## src/rtl/clf_pkg.sv

```systemverilog
// Shared types and helpers for the AXI-Stream linear classifier.
// Frame geometry depends on instance parameters, so it is computed by functions the top evaluates.
package clf_pkg;

  typedef enum logic [3:0] {
    IDLE   = 4'b0001,
    READ_W = 4'b0010,
    READ_X = 4'b0100,
    WRITE  = 4'b1000
  } state_t;

  localparam int DEF_DATA_W    = 8;
  localparam int DEF_N_FEAT    = 7;
  localparam int DEF_N_SAMPLES = 64;
  localparam int DEF_ACC_W     = 24;
  localparam int DEF_THRESH    = 128;

  function automatic int frame_len(input int n_feat, input int n_samples);
    return n_feat + 1 + n_samples * n_feat;
  endfunction

  function automatic int weight_count(input int n_feat);
    return n_feat + 1;
  endfunction

  // A counter always needs at least one bit, even for a depth of one.
  function automatic int ptr_w(input int depth);
    return (depth > 1) ? $clog2(depth) : 1;
  endfunction

  function automatic logic [31:0] format_score(input logic signed [31:0] score,
                                               input logic              raw,
                                               input logic signed [31:0] thresh);
    return raw ? score : {31'b0, score > thresh};
  endfunction

endpackage

```

## src/rtl/clf_result_buf.sv

```systemverilog
// Result store: one score per sample, written during accumulation, read while streaming out.
module clf_result_buf #(
  parameter int DEPTH = 64,
  parameter int WIDTH = 24,
  parameter int AW    = 6
) (
  input  logic             clock,
  input  logic             we,
  input  logic [AW-1:0]    wr_addr,
  input  logic [WIDTH-1:0] wr_data,
  input  logic [AW-1:0]    rd_addr,
  output logic [WIDTH-1:0] rd_data
);

  logic [WIDTH-1:0] mem [DEPTH];

  always_ff @(posedge clock) begin
    if (we) mem[wr_addr] <= wr_data;
  end

  assign rd_data = mem[rd_addr];

endmodule

```

## src/rtl/axis_linear_classifier.sv

```systemverilog
// Streaming linear classifier: loads a weight vector, scores each sample on the fly,
// then emits one class bit or raw score per sample on the master stream.
module axis_linear_classifier
  import clf_pkg::*;
#(
  parameter int DATA_W    = DEF_DATA_W,
  parameter int N_FEAT    = DEF_N_FEAT,
  parameter int N_SAMPLES = DEF_N_SAMPLES,
  parameter int ACC_W     = DEF_ACC_W,
  parameter int THRESH    = DEF_THRESH
) (
  input  logic        ACLK,
  input  logic        ARESET,
  input  logic        MODE,
  output logic        S_AXIS_TREADY,
  input  logic [31:0] S_AXIS_TDATA,
  input  logic        S_AXIS_TLAST,
  input  logic        S_AXIS_TVALID,
  output logic        M_AXIS_TVALID,
  output logic [31:0] M_AXIS_TDATA,
  output logic        M_AXIS_TLAST,
  input  logic        M_AXIS_TREADY,
  output logic        ERR
);

  localparam int L      = frame_len(N_FEAT, N_SAMPLES);
  localparam int N_W    = weight_count(N_FEAT);
  localparam int SP_W   = ptr_w(N_SAMPLES);
  localparam int FP_W   = ptr_w(N_W);
  localparam int WC_W   = ptr_w(L);
  localparam int PROD_W = 2 * DATA_W + 1;

  state_t state, state_nxt;
  logic mode_raw, err;
  logic signed [DATA_W-1:0] w [N_W];
  logic signed [ACC_W-1:0] acc, acc_sum;
  logic [ACC_W-1:0] rd_score;
  logic [FP_W-1:0] w_idx, f_idx;
  logic [SP_W-1:0] wr_ptr, rd_ptr;
  logic [WC_W-1:0] word_cnt;
  logic s_ready, m_valid, in_fire, out_fire;
  logic last_w, last_f, last_s, last_word, rd_last, early_last, buf_we;
  logic signed [DATA_W-1:0] din;
  logic signed [DATA_W:0] x_s;
  logic signed [PROD_W-1:0] prod;
  logic signed [31:0] score32;
  logic unused_bits;

  assign din         = S_AXIS_TDATA[DATA_W-1:0];
  assign x_s         = {1'b0, S_AXIS_TDATA[DATA_W-1:0]};
  assign unused_bits = ^S_AXIS_TDATA[31:DATA_W];

  // Features are unsigned, so widen by one zero bit before the signed multiply.
  assign prod    = x_s * w[f_idx];
  assign acc_sum = acc + ACC_W'(prod);

  assign s_ready  = (state == READ_W) || (state == READ_X);
  assign m_valid  = (state == WRITE);
  assign in_fire  = S_AXIS_TVALID & s_ready;
  assign out_fire = m_valid & M_AXIS_TREADY;

  assign last_w     = (w_idx == FP_W'(N_FEAT));
  assign last_f     = (f_idx == FP_W'(N_FEAT));
  assign last_s     = (wr_ptr == SP_W'(N_SAMPLES - 1));
  assign rd_last    = (rd_ptr == SP_W'(N_SAMPLES - 1));
  assign last_word  = (word_cnt == WC_W'(L - 1));
  assign early_last = in_fire & S_AXIS_TLAST & ~last_word;
  assign buf_we     = in_fire & (state == READ_X) & last_f & ~early_last;

  always_comb begin
    state_nxt = state;
    case (state)
      IDLE:    if (S_AXIS_TVALID) state_nxt = READ_W;
      READ_W:  if (early_last) state_nxt = IDLE;
               else if (in_fire && last_w) state_nxt = READ_X;
      READ_X:  if (early_last) state_nxt = IDLE;
               else if (in_fire && last_word) state_nxt = WRITE;
      WRITE:   if (out_fire && rd_last) state_nxt = IDLE;
      default: state_nxt = IDLE;
    endcase
  end

  always_ff @(posedge ACLK) begin
    if (ARESET) begin
      state    <= IDLE;
      mode_raw <= 1'b0;
      err      <= 1'b0;
      acc      <= '0;
      w_idx    <= '0;
      f_idx    <= '0;
      wr_ptr   <= '0;
      rd_ptr   <= '0;
      word_cnt <= '0;
      for (int i = 0; i < N_W; i++) w[i] <= '0;
    end else begin
      state <= state_nxt;
      if (state == IDLE && S_AXIS_TVALID) mode_raw <= MODE;
      if (early_last || (in_fire && last_word && !S_AXIS_TLAST)) err <= 1'b1;
      // An early TLAST drops the partial frame; the next frame restarts from word one.
      if (early_last) begin
        word_cnt <= '0;
        w_idx    <= '0;
        f_idx    <= '0;
        wr_ptr   <= '0;
      end else if (in_fire) begin
        word_cnt <= last_word ? '0 : word_cnt + WC_W'(1);
        if (state == READ_W) begin
          w[w_idx] <= din;
          if (w_idx == '0) acc <= ACC_W'(din);
          w_idx <= last_w ? '0 : w_idx + FP_W'(1);
          f_idx <= FP_W'(1);
        end else if (last_f) begin
          acc    <= ACC_W'(w[0]);
          f_idx  <= FP_W'(1);
          wr_ptr <= last_s ? '0 : wr_ptr + SP_W'(1);
        end else begin
          acc   <= acc_sum;
          f_idx <= f_idx + FP_W'(1);
        end
      end
      if (out_fire) rd_ptr <= rd_last ? '0 : rd_ptr + SP_W'(1);
    end
  end

  clf_result_buf #(
    .DEPTH(N_SAMPLES),
    .WIDTH(ACC_W),
    .AW   (SP_W)
  ) u_result_buf (
    .clock  (ACLK),
    .we     (buf_we),
    .wr_addr(wr_ptr),
    .wr_data(acc_sum),
    .rd_addr(rd_ptr),
    .rd_data(rd_score)
  );

  assign score32       = 32'(signed'(rd_score));
  assign S_AXIS_TREADY = s_ready;
  assign M_AXIS_TVALID = m_valid;
  assign M_AXIS_TLAST  = m_valid & rd_last;
  assign M_AXIS_TDATA  = m_valid ? format_score(score32, mode_raw, 32'(THRESH)) : 32'b0;
  assign ERR           = err;

endmodule

```

## config.mk

```make
export PLATFORM = asap7
export DESIGN_NAME = axis_linear_classifier
export DESIGN_NICKNAME = d
export VERILOG_FILES = /design/src/rtl/clf_pkg.sv /design/src/rtl/clf_result_buf.sv /design/src/rtl/axis_linear_classifier.sv
export SDC_FILE = /design/constraint.sdc
export NUM_CORES = 2
export LEC_CHECK = 0
export ABC_AREA = 1
export BUFFER_PORTS_ARGS = -buffer_cell BUFx2_ASAP7_75t_R
export CAP_MARGIN = 20
export CORE_ASPECT_RATIO = 1.4
export CORE_MARGIN = 3
export CORE_UTILIZATION = 40
export CORNER = TC
export CTS_BUF_LIST = BUFx4_ASAP7_75t_R BUFx8_ASAP7_75t_R BUFx16f_ASAP7_75t_R
export DETAILED_ROUTE_END_ITERATION = 8
export PLACE_DENSITY_LB_ADDON = 0.08
export SLEW_MARGIN = 40
export SYNTH_ARGS = -nofsm -noshare
export SYNTH_HDL_FRONTEND = slang
export SYNTH_SLANG_ARGS = --single-unit
```

## constraint.sdc

```tcl
# times in ps, capacitances in fF
create_clock -name ACLK -period 1293 [get_ports ACLK]
set_input_delay 64.65 -clock ACLK [delete_from_list [all_inputs] [get_ports ACLK]]
set_output_delay 64.65 -clock ACLK [all_outputs]
set_load 1 [all_outputs]
```

==> metrics.md <==
| Metric | Value |
|---|---|
| VDD IR max | `approximately 1300 uV` |
| FF-to-FF setup slack | `a little over 100 ps` |
| Peak Freq | `840 MHz` |
| Synth cell types | `38` |
| Worst path arrival time | `1267 ps` |
| GRT Residual Overflow | `0` |
| Initial Utilization | `0.403` |
| Largest net degree at the start of global routing | `approximately 120` |
| Filler cell count | `around 14000` |
| Number of max-cap violations | `0` |
| Worst Tran Pin Value | `around 190 ps` |
| Row cnt | `approximately 230` |
| Synth Warn # | `1` |
| Area Overhead vs Synth | `3.28%` |
| Required time worst endpoint | `between 1000 and 1500 ps` |
| Final-report max-slew violation count | `0` |
| Fin crit period | `~1200 ps` |
| # DRC | `0` |
| I/O pins | `between 70 and 80` |
| # nets final | `between 8000 and 9000` |
| Worst skew pair latency | `just over 100 ps` |
| Die area | `3580 um2` |
| Crit path depth | `31` |
| Routed wl M4 | `around 2.3 mm` |
| CTS tree | `built` |
| Synth Area per Inst | `about 0.13 um2` |
| ANT cells | `0` |
| M3 Routed Length | `16.7 mm` |
| Final Hold Violating Endpoints | `0` |
| Antenna Nets Post-Route | `0` |
| Most frequent cells in the layout | `AO21x1 (3002), DFFHQNx1 (1661), NOR2x1 (1036)` |
| CP Launch Type | `flop` |
| Clock-pin slew on the worst setup and hold paths | `roughly 22 ps` |
| Final instance area | `about 1200 um2` |
| Final setup margin | `about 100 ps` |
| Seq cells post-synth | `around 1700` |
| Reg2reg end | `u_result_buf.mem[4][22]` |
| CTS Buf Count | `88` |
| Routed len/inst | `roughly 3.4 um` |
| Fin Clk Skew | `between 10 and 15 ps` |
| Clock Tree Buf Depth | `3` |
| Worst setup path endpoint | `u_result_buf.mem[4][22]` |
| RSZ-0062 raised after global routing | `false` |
| Slowest CP cell | `FAx1` |
| Slew HR | `0.394` |
| Post-DP HPWL | `a little under 20 mm` |
| Worst slack, placed | `approximately 120 ps` |
| Final Cycle Share | `0.921` |
| Die Ht | `between 60 and 70 um` |
| Setup TNS | `0 ps` |
| Post-Syn Nets | `9331` |
| Reg2reg path depth | `31` |
| Post-DP Area | `1140 um2` |
| Util after Layout | `0.417` |
| First-pass GRT wire length | `45.6 mm` |
| Static leakage | `approximately 1300 nW` |
| Synth Cell Area | `approximately 1200 um2` |
| Share of cells above drive strength 1 | `0.158` |
| Gpl congestion | `0.573` |
| Register area share after synthesis | `0.420` |
| PwrDens | `between 2000 and 2500 nW/um2` |
| Port Buffers | `49` |
| CP Capture Type | `flop` |
| WHS | `between 20 and 25 ps` |
| Highest routed layer | `M7` |
| Delay of the slowest critical-path stage | `between 100 and 150 ps` |
| DR iter-0 viols | `1479` |
| Buf/Inv on CP | `8` |
| Most common cell after layout, fill and taps aside | `AO21x1` |
| Root Buffer | `BUFx16f` |
| Final setup fails | `0` |
| CP delay by family, top | `adder cells` |
| WS Path Type | `reg -> reg` |
| Gate Count Post-Synth | `between 9000 and 10000` |
| M2 wire length | `about 13 mm` |
| Sink Count | `between 1500 and 2000` |
| Gr usage total | `0.103` |
| DIE WIDTH | `approximately 50 um` |
| Post-Route WL | `32.3 mm` |
| Vias | `79830` |
| Vias in the first global route | `70056` |
| CORE AREA | `around 2900 um2` |
| Initial DRT Pass Iterations | `4` |
| Hold WC Path Type | `in -> reg` |
| Via/cell ratio | `8.46` |
| Status | `complete, no violations` |
| CP max FO | `32` |
| H-tree Lvls | `3` |
## worst min-delay path by stage
stage	start	to	slack [ps]	cells after the start
2_1_floorplan	rd_ptr[5]	flop	61	1
3_3_place_gp	u_result_buf.mem[34][17]	u_result_buf.mem[34][17]	63	2
3_5_place_dp	u_result_buf.mem[34][17]	u_result_buf.mem[34][17]	64	2
4_1_cts	M_AXIS_TREADY	flop	0.9	4
5_1_grt	M_AXIS_TREADY	flop	16	4
6_report	ARESET	state[3]	22	2
## through the flow
| stage | instances | total power, W |
|---|---|---|
| 2_1_floorplan | 9244 | 0.00175 |
| 3_3_place_gp | 9174 | 0.00179 |
| 3_5_place_dp | 9210 | 0.00180 |
| 4_1_cts | 9387 | 0.00292 |
| 5_1_grt | 9441 | 0.00297 |
| 6_report | 9441 | 0.00291 |
## report_power, final
part | switching (W) | total [W] | internal (W)
logic | 0.000158 | 0.000218 | 0.0000591
clock network | 0.000564 | 0.00116 | 0.000595
registers | 0.00000448 | 0.00153 | 0.00153
total | 0.000726 | 0.00291 | 0.00218
## layout make-up
| cell class | instances | area, um2 | area share |
|---|---|---|---|
| multi-input combinational | 6276 | 587 | 0.492 |
| sequential | 1666 | 486 | 0.407 |
| timing repair buffer | 281 | 43.4 | 0.0364 |
| clock buffer | 124 | 35.7 | 0.0299 |
| clock inverter | 39 | 3.57 | 0.00299 |
| inverter | 469 | 21.2 | 0.0178 |
| tap | 586 | 17.1 | 0.0143 |
## worst register-to-register path: cells and delay by family (launching register included)
family | cells | stage delay, ps
compound gates | 11 | 314
simple gates | 6 | 131
fa+ha+maj | 6 | 390
buf+inv | 8 | 251
flops | 1 | 82
## state kept, by name, indices dropped and copies added, names as in the netlist, named ones only
register	flops
u_result_buf.mem	1536
w	64
acc	24
word_cnt	9
rd_ptr	6
wr_ptr	6
state	4
f_idx	3
w_idx	3
ERR	1
mode_raw	1
## cell usage after synthesis
| cell type | count | area share |
|---|---|---|
| AO22x1 | 32 | 0.0036 |
| AO21x1 | 3002 | 0.23 |
| NAND2x1 | 238 | 0.018 |
| AND5x1 | 1 | 0.00010 |
| NAND2x2 | 3 | 0.00038 |
| AOI211x1 | 7 | 0.0011 |
| INVx1 | 465 | 0.018 |
| OR4x1 | 6 | 0.00053 |
| DFFHQNx1 | 1666 | 0.42 |
| FAx1 | 49 | 0.0087 |
| AO32x1 | 34 | 0.0034 |
| OAI22x1 | 1 | 0.00013 |
| BUFx4f | 1 | 0.00010 |
| AND2x2 | 567 | 0.043 |
| OA21x2 | 222 | 0.020 |
| XNOR2x2 | 8 | 0.0011 |
| BUFx2 | 802 | 0.051 |
| NAND3x1 | 6 | 0.00083 |
| NOR3x1 | 7 | 0.00097 |
| AO221x1 | 9 | 0.0011 |
| XOR2x1 | 1 | 0.00015 |
| MAJx2 | 2 | 0.00023 |
| OR2x2 | 1 | 0.000076 |
| AND3x1 | 280 | 0.021 |
| AOI21x1 | 505 | 0.051 |
| XOR2x2 | 57 | 0.0079 |
| BUFx12f | 8 | 0.0018 |
| INVx3 | 1 | 0.000063 |
| BUFx3 | 22 | 0.0017 |
| AND4x1 | 4 | 0.00035 |
| NOR2x1 | 1036 | 0.078 |
| AOI221x1 | 4 | 0.00071 |
| OA22x2 | 3 | 0.00038 |
| OR3x1 | 76 | 0.0058 |
| INVx2 | 3 | 0.00015 |
| NOR2x2 | 8 | 0.0010 |
| OA211x2 | 41 | 0.0041 |
| OAI21x1 | 66 | 0.0067 |
## logic make-up after synthesis
| family | share of synthesized area |
|---|---|
| adders and majority gates | 0.00888 |
| AOI/OAI and AO/OA | 0.319 |
| xor gates and xnor gates | 0.00917 |
| DFF | 0.420 |
| buffers and inverters | 0.0720 |
| and+or+nand+nor | 0.171 |
## repair_timing
| action | CTS | global route |
|---|---|---|
| resized for setup | 0 | 0 |
| setup buffers | 0 | 0 |
| hold endpoints to repair | 72 | 0 |
| hold buffers | 14 | 0 |
## metal layers
metal / track usage / vias to the layer above
M7: 0 / -
M6: 0 / 2
M5: 0.00984 / 2
M4: 0.0182 / 202
M3: 0.230 / 3719
M2: 0.237 / 45928
M1: - / 29977
No activity file was read; power rests on OpenSTA's default activity.
